**config.mk**
```make
export PLATFORM = ihp-sg13g2
export DESIGN_NAME = pipeline_hazard_ctrl
export DESIGN_NICKNAME = d
export VERILOG_FILES = /design/src/rtl/pipeline_hazard_ctrl_pkg.sv /design/src/rtl/pipeline_hazard_match.sv /design/src/rtl/pipeline_hazard_ctrl.sv
export SDC_FILE = /design/constraint.sdc
export NUM_CORES = 1
export LEC_CHECK = 0
export ABC_AREA = 1
export BUFFER_PORTS_ARGS = -buffer_cell sg13g2_buf_2
export CAP_MARGIN = 20
export CORE_UTILIZATION = 34
export DETAILED_ROUTE_END_ITERATION = 8
export GPL_TIMING_DRIVEN = 0
export SETUP_SLACK_MARGIN = 0.2
export SYNTH_ARGS = -nofsm -noshare
export SYNTH_HDL_FRONTEND = slang
export SYNTH_SLANG_ARGS = --single-unit
```
**constraint.sdc**
```tcl
create_clock -name clk -period 3.04 [get_ports clk]
set_input_delay 0.304 -clock clk [delete_from_list [all_inputs] [get_ports clk]]
set_output_delay 0.304 -clock clk [all_outputs]
set_load 0.05 [all_outputs]
```
**src/rtl/pipeline_hazard_ctrl_pkg.sv**
```systemverilog
// Shared types for the hazard/forwarding controller: the scoreboard entry,
// the forward-select width helper and the register-file select code.
package pipeline_hazard_ctrl_pkg;

   // Wide enough for any supported register-number width; narrower numbers are zero-extended.
   localparam int DEST_FIELD_WIDTH = 8;

   localparam int FWD_REGFILE = 0;

   typedef struct packed {
      logic                        valid;
      logic                        reg_write;
      logic                        is_load;
      logic [DEST_FIELD_WIDTH-1:0] dest;
   } sb_entry_t;

   localparam sb_entry_t SB_BUBBLE = '0;

   function automatic int sel_width(input int stages);
      return $clog2(stages + 1);
   endfunction

endpackage

```
**src/rtl/pipeline_hazard_match.sv**
```systemverilog
// Finds the youngest in-flight writer of one ID source register and reports
// whether its result will be available by the time the consumer reaches EX.
module hazard_match
   import pipeline_hazard_ctrl_pkg::*;
#(
   parameter  int STAGES        = 3,
   parameter  int REG_NUM_WIDTH = 5,
   parameter  int ALU_READY     = 1,
   parameter  int LOAD_READY    = 2,
   localparam int SEL_WIDTH     = sel_width(STAGES)
) (
   input  sb_entry_t                entries [STAGES],
   input  logic [REG_NUM_WIDTH-1:0] src,
   input  logic                     uses,
   output logic [SEL_WIDTH-1:0]     idx,
   output logic                     hit,
   output logic                     ready
);

   logic [DEST_FIELD_WIDTH-1:0] src_ext;

   assign src_ext = DEST_FIELD_WIDTH'(src);

   // NOTE: every output gets a default before the loop so no latch is inferred.
   always_comb begin
      hit   = 1'b0;
      idx   = '0;
      ready = 1'b0;
      // Oldest first, so the youngest match is the last one to overwrite.
      for (int i = STAGES - 1; i >= 0; i--) begin
         if (uses && entries[i].valid && entries[i].reg_write &&
             entries[i].dest != '0 && entries[i].dest == src_ext) begin
            hit   = 1'b1;
            idx   = SEL_WIDTH'(i);
            ready = (i + 1) >= (entries[i].is_load ? LOAD_READY : ALU_READY);
         end
      end
   end

endmodule

```
**src/rtl/pipeline_hazard_ctrl.sv**
```systemverilog
// Hazard and forwarding controller: tracks in-flight writers per stage, stalls
// load-use hazards, squashes on taken branches and registers EX forward-selects.
module pipeline_hazard_ctrl
   import pipeline_hazard_ctrl_pkg::*;
#(
   parameter  int STAGES        = 3,
   parameter  int REG_NUM_WIDTH = 5,
   parameter  int ALU_READY     = 1,
   parameter  int LOAD_READY    = 2,
   parameter  int BR_STAGE      = 1,
   parameter  int CNT_WIDTH     = 32,
   localparam int SEL_WIDTH     = sel_width(STAGES)
) (
   input  logic                     clk,
   input  logic                     rst,
   input  logic                     idValid,
   input  logic [REG_NUM_WIDTH-1:0] idRs,
   input  logic [REG_NUM_WIDTH-1:0] idRt,
   input  logic                     idUsesRs,
   input  logic                     idUsesRt,
   input  logic                     idRegWrite,
   input  logic [REG_NUM_WIDTH-1:0] idDest,
   input  logic                     idIsLoad,
   input  logic                     brTaken,
   output logic                     pcHold,
   output logic                     ifidHold,
   output logic                     ifidFlush,
   output logic                     idexBubble,
   output logic [STAGES-1:0]        stageKill,
   output logic [SEL_WIDTH-1:0]     fwdSelA,
   output logic [SEL_WIDTH-1:0]     fwdSelB,
   output logic [CNT_WIDTH-1:0]     stallCount,
   output logic [CNT_WIDTH-1:0]     flushCount
);

   if (ALU_READY > LOAD_READY || LOAD_READY > STAGES || BR_STAGE >= STAGES ||
       REG_NUM_WIDTH > DEST_FIELD_WIDTH) begin : g_param_check
      $error("pipeline_hazard_ctrl: illegal parameter combination");
   end

   localparam logic [SEL_WIDTH-1:0] LAST_IDX = SEL_WIDTH'(STAGES - 1);
   localparam logic [SEL_WIDTH-1:0] SEL_RF   = SEL_WIDTH'(FWD_REGFILE);

   sb_entry_t            entries [STAGES];
   sb_entry_t            id_entry;
   logic [SEL_WIDTH-1:0] idx_a, idx_b;
   logic                 hit_a, hit_b, ready_a, ready_b;
   logic                 stall, issue;
   logic [SEL_WIDTH-1:0] sel_a_next, sel_b_next;

   hazard_match #(
      .STAGES       (STAGES),
      .REG_NUM_WIDTH(REG_NUM_WIDTH),
      .ALU_READY    (ALU_READY),
      .LOAD_READY   (LOAD_READY)
   ) u_match_a (
      .entries(entries),
      .src    (idRs),
      .uses   (idValid & idUsesRs),
      .idx    (idx_a),
      .hit    (hit_a),
      .ready  (ready_a)
   );

   hazard_match #(
      .STAGES       (STAGES),
      .REG_NUM_WIDTH(REG_NUM_WIDTH),
      .ALU_READY    (ALU_READY),
      .LOAD_READY   (LOAD_READY)
   ) u_match_b (
      .entries(entries),
      .src    (idRt),
      .uses   (idValid & idUsesRt),
      .idx    (idx_b),
      .hit    (hit_b),
      .ready  (ready_b)
   );

   always_comb begin
      id_entry           = SB_BUBBLE;
      id_entry.valid     = idValid;
      id_entry.reg_write = idRegWrite;
      id_entry.is_load   = idIsLoad;
      id_entry.dest      = DEST_FIELD_WIDTH'(idDest);
   end

   // A taken branch squashes ID, so it masks any hazard the ID instruction has.
   always_comb begin
      stall = idValid && !brTaken && ((hit_a && !ready_a) || (hit_b && !ready_b));
      issue = !stall && !brTaken;
      // A match in the last stage has retired into the register file by EX time.
      sel_a_next = (issue && hit_a && idx_a != LAST_IDX) ? idx_a + SEL_WIDTH'(1) : SEL_RF;
      sel_b_next = (issue && hit_b && idx_b != LAST_IDX) ? idx_b + SEL_WIDTH'(1) : SEL_RF;
   end

   always_comb begin
      stageKill = '0;
      for (int k = 0; k < STAGES; k++) begin
         stageKill[k] = brTaken && (k < BR_STAGE);
      end
   end

   assign pcHold     = stall;
   assign ifidHold   = stall;
   assign ifidFlush  = brTaken;
   assign idexBubble = stall | brTaken;

   // NOTE: state is updated with non-blocking assignments so every entry shifts from its pre-edge neighbour.
   always_ff @(posedge clk) begin
      if (rst) begin
         for (int i = 0; i < STAGES; i++) begin
            entries[i] <= SB_BUBBLE;
         end
         fwdSelA    <= SEL_RF;
         fwdSelB    <= SEL_RF;
         stallCount <= '0;
         flushCount <= '0;
      end else begin
         entries[0] <= (stall || brTaken) ? SB_BUBBLE : id_entry;
         for (int i = 1; i < STAGES; i++) begin
            entries[i] <= (brTaken && i <= BR_STAGE) ? SB_BUBBLE : entries[i-1];
         end
         fwdSelA <= sel_a_next;
         fwdSelB <= sel_b_next;
         if (stall && stallCount != '1) begin
            stallCount <= stallCount + CNT_WIDTH'(1);
         end
         if (brTaken && flushCount != '1) begin
            flushCount <= flushCount + CNT_WIDTH'(1);
         end
      end
   end

endmodule
```
Word-level counts from Yosys, hierarchy flattened:

Index checks and enable logic that the tools add are counted.

* register bits after elaboration: 101
* bits in latches: 0
* memory bits (writable): 0
* bits in read-only memories: 0
* word-level logic and storage cells: 108
* memories: 0

* $add $sub $neg: 4
* multiply operators: 0
* div/mod/pow operators: 0
* magnitude comparators: 3
* equal/unequal tests: 10
* shifts and indexed selects: 0
* multiplexer cells: 21
* bitwise operators: 5
* reductions and logical operators: 48

Operators with widths (count)
* $add 32x1->32 const B: 2
* $ge 3x32->1 const A: 2
* $ne 32x32->1 const B: 2
* $eq 8x5->1: 6
* $logic_and 1x1->1: 35
* $ge 2x32->1 const A: 1
* $reduce_bool 8->1: 3
* $mux 2: 9
* $mux 1: 12
* $reduce_or 2->1: 4
* $add 2x1->2 const B: 2
* $logic_not 1->1: 4
* $ne 2x2->1 const B: 2
* $and 1x1->1: 2
* $logic_or 1x1->1: 2
* $not 1->1: 2
* $or 1x1->1: 1

Logic depth before layout (Yosys ltp):

Gate-level depths: netlist of the first run.

* depth after elaboration: 18
* depth in mapped cells: 23

By module:

From an unflattened synthesis of the first run, not the netlist that was laid out.

* cells, all modules: 770
* area total of the unflattened synthesis: 10369.3 um^2

Modules (own cells, without submodules)
* pipeline_hazard_ctrl: times used 1, cells an instance 576, area an instance 8823.4 um^2, seq. area each 4507.0 um^2
* hazard_match: times used 2, cells an instance 97, area an instance 772.9 um^2, seq. area each 0.0 um^2

Worst setup path before layout of the first run:

Ideal clock, no wire load.

* path kind: register to register
* start point: register flushCount[0]
* end point: register flushCount[20]
* setup time: 119 ps
* arrival time: 2795 ps
* required time: 2921 ps
* path slack: 126 ps
* cell stages (with the launch flop): 20
* path buffers: 2
* period minus slack after synthesis: 2914 ps
* cell sequence: dfrbpq_1 -> nand3_1 -> nor3_2 -> nand4_1 -> nor3_2 -> nand4_1 -> nor3_2 -> nand4_1 -> nor3_2 -> nand3_1 -> nor3_2 -> nand3_1 -> nor3_2 -> nand3_1 -> buf_4 -> nand2_2 -> inv_8 -> buf_16 -> nor2_2 -> nor2_1

* longest elaborated chain between the ends: 2
* elaborated cells between the ends (all ways): 3
* classes of those cells: add/sub: 1; eq/ne: 1; reduce/logical: 1

Ends and longest elaborated chain
* from (decl): line pipeline_hazard_ctrl.sv:33 `output logic [CNT_WIDTH-1:0] flushCount`
* from (signal assigned): line pipeline_hazard_ctrl.sv:129 `flushCount <= flushCount + CNT_WIDTH'(1);`
* parallel branches: the longest is 2 deep, another holds $add 32x1->32

Several ways; the timed one is not identified.
A chain may end at the register's enable or synchronous reset.

Final worst setup path of the first run:

* start point: register flushCount[0]
* end point: register flushCount[7]

Same word-level chain as after synthesis.

==> flow_summary.json, run 1 <==
{
  "placed_cells": 760,
  "drt_iter0_drc": 293,
  "fin_area_um2": 12870,
  "power.density_nw_per_um2": 223.9,
  "io_buffers": 93,
  "hold_violations": 0,
  "clk_latency_ns": 0.30,
  "route.detailed.drc": 0,
  "end_kind": "flop",
  "syn_to_final_growth_pct": 54.54,
  "synth-compound-area-share_pct": 3.813,
  "wire_per_inst_um": 21.62,
  "path_class": "flop to flop",
  "place_ws_ns": -0.4401,
  "die_y_um": 191.5,
  "final_util_pct": 53.22,
  "synth_seq_cells": 83,
  "drv_fanout": 1,
  "antenna_found_initial": 0,
  "dr_wl_metal4_mm": 1.745,
  "clkTransAtPathRegs_ns": 0.03,
  "r2r-start": "flushCount[0]",
  "final_cells": 1010,
  "clock_path_buffers": 2,
  "period_minus_slack_ns": 3.318,
  "synth-simple-area-share_pct": 32.64,
  "root_buffer": "buf_8",
  "place.gp.congestion": 0.4703,
  "final_antenna_net_count": 0,
  "syn-instance-count": 565,
  "grt_pass1_vias": 4806,
  "synth_comb_area_leader": "simple AND/OR/NAND/NOR gates",
  "min-delay-path-class": "input port to flop",
  "initial_utilization_pct": 34.44,
  "synth_top_cell_area_share_pct": 48.83,
  "synthMuxAreaShare_pct": 0,
  "htreeDepth": 4,
  "power_mw": 2.881,
  "critPathMostFrequentCell": "buf_1",
  "die_w_um": 191.5,
  "die_area_um2": 36670,
  "post_dp_cell_area_um2": 9916,
  "finalClockSkew_ns": 0.004000,
  "diodes": 0,
  "fmax_mhz": 301.3,
  "via_per_inst": 5.135,
  "syn_area_per_cell_um2": 14.74,
  "synth-xor-area-share_pct": 6.276,
  "n_tap_cell": 0,
  "core_um2": 24180,
  "max_stage_delay_ns": 0.19,
  "dp_hpwl_mm": 13.41,
  "worstPathRequired_ns": 3.22,
  "nNetsFinal": 1022,
  "maxCapViolations": 0,
  "r2r_slack_ns": -0.28,
  "ys_types": 26,
  "grt_pass1_wl_mm": 31.46,
  "cts_tree": "done",
  "synth.largest_area_cell": "dfrbpq_1",
  "wirelength_mm": 21.84,
  "status": "complete, but fails checks",
  "synth_area_leaders": "dfrbpq_1 49%, nand2_1 7.3%, nor2_1 6.5%",
  "ys_warn_count": 1,
  "grtUsageTotal_pct": 7.599,
  "min_to": "entries[26]",
  "arrival_ns": 3.50,
  "cp_slowest_cell": "dfrbpq_2",
  "setup_viol": 14,
  "rows": 41,
  "yosysSeqAreaShare_pct": 48.83,
  "finalSetupTns_ns": -1.769,
  "period_share_pct": 109.2,
  "critPathMaxFanout": 3,
  "wl_metal2_mm": 12.02,
  "whs_ns": 0.1585,
  "min_from": "idDest[4]",
  "grt_max_degree": 17,
  "min_delay_path_depth": 2,
  "route.vias.total": 5186,
  "wl_metal3_mm": 8.052,
  "slew_violations": 0,
  "start_kind": "flop",
  "drive_gt1_share_pct": 24.55,
  "worst-slew-pin-transition_ns": 0.2215,
  "cts.sinks": 83,
  "reg2reg_to": "flushCount[7]",
  "syn-cell-area_um2": 8326,
  "p_leak_nw": 784.2,
  "drtPass1Iterations": 5,
  "slew_headroom_pct": 91.17,
  "cts_buffers": 17,
  "fillers": 1387,
  "layout_setup_ws_ns": -0.2785,
  "failed_checks": "max-fanout violations, negative setup slack",
  "grt_overflow": 0,
  "ir_drop_mv": 12.50,
  "r2r_cells": 41,
  "rsz0062_at_grt": "true",
  "ios": 98
}
[worst max path at each step]
stage	slack, ns	startpoint	endpoint
floorplan	0.25	flushCount[0]	flushCount[20]
detailed placement	-0.44	flushCount[0]	flushCount[0]
global placement	-0.16	flushCount[0]	flushCount[23]
finish	-0.28	flushCount[0]	flushCount[7]
CTS	0.12	flushCount[2]	flushCount[9]
global route	-0.50	flushCount[0]	flushCount[7]
[power by group]
group	internal (mW)	total, mW	switching [mW]
logic	0.0663	0.187	0.120
registers	1.51	1.52	0.0155
clock network	0.800	1.17	0.370
total	2.37	2.88	0.506
[repair_timing]
item / CTS / global route
setup buffers: 168 / 52
gates resized for setup: 19 / 95
hold buffers: 0 / 0
setup endpoints to repair: 63 / 64
pin swaps: 28 / 35
[area by class of cell]
cell class,instances,area [um2],area share [%]
clock buffer,17,749.3,5.823
timing repair buffer,332,2878,22.36
buffer,29,355.6,2.764
clock inverter,13,70.76,0.5499
inverter,64,370.1,2.876
multi-input combinational,387,3750,29.15
tie,85,616.9,4.794
sequential,83,4077,31.68
[kinds of logic after synthesis]
logic type	count (synthesis)
flip-flops	83
AND/OR/NAND/NOR	316
buffers and inverters	93
XOR/XNOR	36
AO/OA/AOI/OAI	35
other	2
[state kept, by name, summed over array words and instances, names as in the netlist]
name,count
entries,15
flushCount,32
fwdSelA,2
fwdSelB,2
stallCount,32
[Yosys cell counts]
master	number
nor3_1	18
nor2_1	75
nor2b_2	1
xor2_1	8
nand2_1	84
xnor2_1	28
and3_1	1
buf_16	2
buf_1	20
nor4_1	4
nand2_2	1
nor2b_1	25
inv_1	63
tielo	1
nand4_1	16
o21ai_1	9
nand2b_1	9
buf_4	5
a21oi_1	26
dfrbpq_1	83
nand3_1	54
inv_8	1
nor3_2	8
buf_2	2
tiehi	1
nor2_2	20
[layout by cell type, fill, tap and decap left out, types with 7 or more instances in the layout]
cell	synthesis	routed
a21oi_1	26	22
buf_1	20	212
buf_16	2	20
buf_2	2	127
buf_4	5	7
buf_8	0	12
dfrbpq_1	83	77
inv_1	63	73
nand2_1	84	73
nand2_2	1	12
nand2b_1	9	9
nand3_1	54	54
nand4_1	16	16
nor2_1	75	62
nor2_2	20	33
nor2b_1	25	20
nor3_1	18	9
nor3_2	8	17
o21ai_1	9	9
tiehi	1	83
xnor2_1	28	28
xor2_1	8	8
[worst max-delay path, delay by kind of cell (launching register included)]
kind                   cells  cell delay, ns
AND/OR/NAND/NOR            7            0.55
buffers and inverters     33            2.37
flip-flops                 1            0.19
XOR/XNOR                   1            0.09
[per-layer routing]
layer / track usage (%) / vias to the layer above / share of wire [%]
Metal3: 10.73 / 231 / 37
Metal4: 0.6459 / 4 / 8.0
Metal2: 20.12 / 2281 / 55
Metal1: - / 2670 / -
Metal5: 0 / - / 0.060
No activity file was read; power rests on OpenSTA's default activity.
==> inputs of run 2 (changes only) <==
Settings changed: REMOVE_ABC_BUFFERS set to 1.
==> run 2 against run 1 <==
Net effect:
- the flow still finishes with violations (max-fanout violations, negative setup slack)
- highest routed layer unchanged
- non-clock buffer count decreased by 8
- via count decreased by 1.9%
- clock skew increased by 0.0060 ns
- sequential share of layout area about the same
- worst setup slack got worse by 0.26 ns
- routed wire length decreased by 1.0%
- clock-buffer cell count unchanged
- critical path type unchanged
- fmax decreased by 7.3%
- cell count decreased by 0.79%
==> flow_summary.json, run 2 (same netlist as run 1, synthesis figures left out) <==
{
  "root_buffer": "buf_8",
  "status": "complete, but fails checks",
  "fin_area_um2": 12860,
  "power.density_nw_per_um2": 224.7,
  "critPathMaxFanout": 3,
  "nNetsFinal": 1014,
  "cts.sinks": 83,
  "crit_path_start": "flushCount[2]",
  "dr_wl_metal4_mm": 1.207,
  "period_minus_slack_ns": 3.581,
  "placed_cells": 748,
  "path_class": "flop to flop",
  "setup_viol": 31,
  "fmax_mhz": 279.2,
  "grt_pass1_vias": 4989,
  "rsz0062_at_grt": "true",
  "wl_metal2_mm": 11.92,
  "final_antenna_net_count": 0,
  "htreeDepth": 4,
  "syn_to_final_growth_pct": 54.41,
  "layout_setup_ws_ns": -0.5414,
  "grt_pass1_wl_mm": 32.61,
  "worstPathRequired_ns": 3.23,
  "antenna_found_initial": 0,
  "r2r-start": "flushCount[2]",
  "drv_fanout": 1,
  "finalClockSkew_ns": 0.01002,
  "wl_metal3_mm": 8.483,
  "max_stage_delay_ns": 0.19,
  "final_cells": 1002,
  "worst-slew-pin-transition_ns": 0.2482,
  "cts_hold_buf": 0,
  "top_regs": "flushCount x32, stallCount x32, entries x15",
  "failed_checks": "max-fanout violations, negative setup slack",
  "ir_drop_mv": 6.284,
  "layout.cells.most_common_list": "177 x buf_1, 161 x buf_2, 83 x tiehi, 78 x dfrbpq_1, 73 x inv_1",
  "p_leak_nw": 789.1,
  "wirelength_mm": 21.62,
  "place.gp.congestion": 0.5019,
  "die_area_um2": 36670,
  "initial_utilization_pct": 34.44,
  "hold_violations": 0,
  "rows": 41,
  "min-delay-path-class": "input port to flop",
  "grtUsageTotal_pct": 7.826,
  "whs_ns": 0.1467,
  "post_dp_cell_area_um2": 9711,
  "cts_tree": "done",
  "via_per_inst": 5.078,
  "min_from": "rst",
  "route.vias.total": 5088,
  "core_um2": 24180,
  "dp_hpwl_mm": 12.87,
  "diodes": 0,
  "final_common_cell": "buf_1",
  "drt_iter0_drc": 296,
  "ios": 98,
  "drive_gt1_share_pct": 28.24,
  "drtPass1Iterations": 4,
  "slew_headroom_pct": 90.10,
  "clkTransAtPathRegs_ns": 0.03,
  "end_kind": "flop",
  "clk_latency_ns": 0.30,
  "grt_overflow": 0,
  "die_y_um": 191.5,
  "arrival_ns": 3.77,
  "cp_slowest_cell": "dfrbpq_2",
  "critPathMostFrequentCell": "buf_1",
  "cts_buffers": 17,
  "die_w_um": 191.5,
  "period_share_pct": 117.8,
  "grt_max_degree": 17,
  "wire_per_inst_um": 21.57,
  "route.detailed.drc": 0,
  "maxCapViolations": 0,
  "power_mw": 2.890,
  "clock_path_buffers": 2,
  "slew_violations": 0,
  "final_util_pct": 53.18,
  "io_buffers": 95,
  "n_tap_cell": 0,
  "start_kind": "flop",
  "maxUsedRoutingLayer": "Metal5"
}
## run 2: cell count changes in the layout (fill, tap and decap cells not counted), sizes merged
| cell | change |
|---|---|
| buf | -8 |
## run 2: final timing paths
check,cells past startpoint,to,slack (ns)
min,2,stallCount[31],0.15
max,45,flushCount[7],-0.54
max reg2reg,45,flushCount[7],-0.54
min reg2reg,1,entries[20],0.27
## run 2: area by class of cell
class,instances,area [um2]
sequential,83,4075
fill,1390,11320
multi-input combinational,387,3779
tie,85,616.9
clock inverter,13,70.76
inverter,64,366.5
timing repair buffer,353,3199
clock buffer,17,749.3
## run 2: layer usage
| layer | GRT usage (%) | vias up |
|---|---|---|
| Metal5 | 0 | - |
| Metal4 | 0.5971 | 2 |
| Metal3 | 11.00 | 192 |
| Metal2 | 20.86 | 2250 |
| Metal1 | - | 2644 |
## run 2: report_power, final
part	total (mW)	switching (mW)	internal (mW)
Sequential	1.52	0.0162	1.51
Clock	1.17	0.371	0.801
Combinational	0.193	0.121	0.0717
Total	2.89	0.509	2.38
## run 2: what timing repair did
item / 4_1_cts / 5_1_grt
endpoints found under the setup margin: 63 / 62
setup buffers: 207 / 17
resized for setup: 70 / 95
pin swaps: 53 / 42
## run 2: worst max-delay path, delay by kind of cell, from the launching register on
family | cells | cell delay [ns]
buffers and inverters | 37 | 2.62
and+or+nand+nor | 7 | 0.57
xor gates and xnor gates | 1 | 0.09
DFF | 1 | 0.19
## run 2: metrics by stage
stage | setup TNS [ns] | setup slack, ns
floorplan | -16.19 | -0.5077
CTS | -0.2623 | -0.1078
global route | -11.49 | -0.7405
global placement | -58.17 | -1.370
detailed placement | -30.11 | -0.7953
finish | -3.748 | -0.5414
==> inputs of run 3 (changes only) <==
Settings changed: ABC_AREA 1 to unset, HOLD_SLACK_MARGIN set to 0.08.
==> run 3 against run 2 <==
Net effect:
- the run ends with max-fanout violations unresolved
- clock skew down 0.0063 ns
- first-iteration DRC count is 23% lower
- global-route usage is 1.5 points lower
- worst hold slack improved by 0.0069 ns
- non-clock buffer count fell by 232
- clock-buffer cell count is the same
- core utilization is 8.9 points lower
- register-to-register slack better by 1.6 ns
- routed wire length is 25% lower
- cell count is 32% lower
- die area is 2.3% lower
- critical path depth down 37
- largest cell class unchanged
==> flow_summary.json, run 3 <==
{
  "path_cells": "xor2_1, nor4_1, a22oi_1, buf_1, nor2_1, buf_1, or2_1, buf_2",
  "power_mw": 2.743,
  "failed_checks": "max-fanout violations",
  "grt_pass1_vias": 3862,
  "ir_drop_mv": 2.895,
  "power.density_nw_per_um2": 266.5,
  "clkTransAtPathRegs_ns": 0.03,
  "route.detailed.drc": 0,
  "wire_per_inst_um": 24.00,
  "maxUsedRoutingLayer": "Metal5",
  "core_um2": 23220,
  "diodes": 0,
  "top_regs": "flushCount x32, stallCount x32, entries x15",
  "ys_types": 32,
  "synth.largest_area_cell": "dfrbpq_1",
  "syn_area_per_cell_um2": 16.85,
  "drtPass1Iterations": 4,
  "cts_hold_buf": 0,
  "grtUsageTotal_pct": 6.354,
  "synth_top_cell_area_share_pct": 50.27,
  "dp_hpwl_mm": 12.75,
  "regArea_um2": 4066,
  "maxCapViolations": 0,
  "path_class": "flop to primary output",
  "crit_path_start": "entries[25]",
  "final_common_cell": "buf_2",
  "r2r_cells": 8,
  "multi_input_area_um2": 3647,
  "via_per_inst": 5.406,
  "fin_area_um2": 10290,
  "ios": 98,
  "netSwitchingPower_mw": 0.4276,
  "yosys-top-cells-count": "83 x dfrbpq_1, 73 x nor2_1, 38 x xnor2_1, 30 x buf_1, 29 x xor2_1",
  "syn_to_final_growth_pct": 27.25,
  "hold_violations": 0,
  "final_util_pct": 44.32,
  "finalClockSkew_ns": 0.003749,
  "reg2reg_to": "stallCount[11]",
  "critPathMostFrequentCell": "buf_1",
  "power.share.switching_pct": 15.59,
  "wirelength_mm": 16.30,
  "yosysMostFrequentCell": "dfrbpq_1",
  "fillers": 1436,
  "cts.sinks": 83,
  "dr_wl_metal4_um": 195,
  "path_delay_family": "buffers and inverters",
  "die_y_um": 189.2,
  "io_buffers": 95,
  "clk_latency_ns": 0.30,
  "drv_fanout": 1,
  "r2r_slack_ns": 1.01,
  "max_stage_delay_ns": 0.25,
  "start_kind": "flop",
  "wl_metal2_mm": 9.409,
  "slew_violations": 0,
  "p_seq_share_pct": 54.5,
  "htreeDepth": 4,
  "antenna_found_initial": 0,
  "syn-instance-count": 480,
  "cts_tree": "done",
  "arrival_ns": 1.97,
  "period_share_pct": 74.73,
  "cts_buffers": 17,
  "status": "complete, but fails checks",
  "route.vias.total": 3671,
  "setup_viol": 0,
  "drt_iter0_drc": 227,
  "cts_post_setup_buffers_inserted": 0,
  "final_cells": 679,
  "synth_area_leaders": "dfrbpq_1 50%, xnor2_1 6.8%, nor2_1 6.6%",
  "placed_cells": 649,
  "grt_max_degree": 17,
  "layout_setup_ws_ns": 0.7682,
  "worstPathRequired_ns": 2.74,
  "grt_overflow": 0,
  "final_antenna_net_count": 0,
  "whs_ns": 0.1535,
  "rows": 40,
  "fmax_mhz": 440.2,
  "post_dp_cell_area_um2": 9473,
  "cp_slowest_cell": "nor4_1",
  "die_w_um": 189.2,
  "r2r-start": "entries[25]",
  "combPwrFrac_pct": 2.8,
  "n_tap_cell": 0,
  "die_area_um2": 35810,
  "clock_path_buffers": 2,
  "syn-cell-area_um2": 8089,
  "initial_utilization_pct": 34.83,
  "worst-slew-pin-transition_ns": 0.3668,
  "place.gp.congestion": 0.4864,
  "place_ws_ns": 0.8771,
  "layout.cells.most_common_list": "95 x buf_2, 83 x dfrbpq_1, 83 x tiehi, 73 x nor2_1, 38 x xnor2_1",
  "rsz0062_at_grt": "false",
  "yosysSeqAreaShare_pct": 50.27,
  "root_buffer": "buf_8",
  "min-delay-path-class": "input port to flop",
  "ys_warn_count": 1,
  "p_leak_nw": 851.4,
  "pwr-share-clk_pct": 42.7,
  "synth_ff_type": "dfrbpq_1",
  "crit_cells": 8,
  "critPathMaxFanout": 8,
  "slew_headroom_pct": 85.37,
  "setup.worst_path.end": "idexBubble",
  "period_minus_slack_ns": 2.272,
  "wl_metal3_mm": 6.685,
  "finalSetupTns_ns": 0,
  "drive_gt1_share_pct": 17.38,
  "end_kind": "primary output",
  "p_int_mw": 2.315,
  "grt_pass1_wl_mm": 26.01,
  "post_cts_resize_count": 0,
  "synth_seq_cells": 83,
  "nNetsFinal": 691,
  "cp_num_buf_inv": 3
}
## run 3: final cells by class
cell class / count / area share [%]
Sequential cell: 83 / 39.50
Multi-Input combinational cell: 343 / 35.43
Timing Repair Buffer: 121 / 10.21
Clock buffer: 17 / 7.280
Tie cell: 85 / 5.993
Inverter: 17 / 0.8990
Clock inverter: 13 / 0.6875
## run 3: worst min-delay path by stage
stage	start	to	slack [ns]	depth (start not counted)
6_report	idDest[1]	entries[23]	0.15	2
5_1_grt	idDest[0]	entries[22]	0.13	2
4_1_cts	idDest[1]	entries[23]	0.13	2
3_5_place_dp	entries[32]	entries[21]	0.26	1
3_3_place_gp	entries[32]	entries[21]	0.26	1
2_1_floorplan	entries[31]	entries[20]	0.25	1
## run 3: logic make-up after synthesis
kind of cell | count (synthesis) | share of synthesized area, %
simple gates | 254 | 29.65
compound gates | 15 | 1.839
mux | 7 | 1.570
buf+inv | 52 | 4.464
flops | 83 | 50.27
other cells | 2 | 0.1795
xor+xnor | 67 | 12.02
## run 3: power groups by stage
| stage | combinational (mW) | sequential [mW] | clock [mW] |
|---|---|---|---|
| floorplan | 0.0343 | 1.51 | 0 |
| global placement | 0.0701 | 1.51 | 0 |
| detailed placement | 0.0763 | 1.51 | 0 |
| CTS | 0.0767 | 1.49 | 1.20 |
| global route | 0.0871 | 1.49 | 1.24 |
| finish | 0.0777 | 1.49 | 1.17 |
## run 3: routing by layer
layer	vias to the layer above	track usage, %
Metal1	1997	-
Metal2	1641	17.20
Metal5	-	0
Metal3	31	9.139
Metal4	2	0
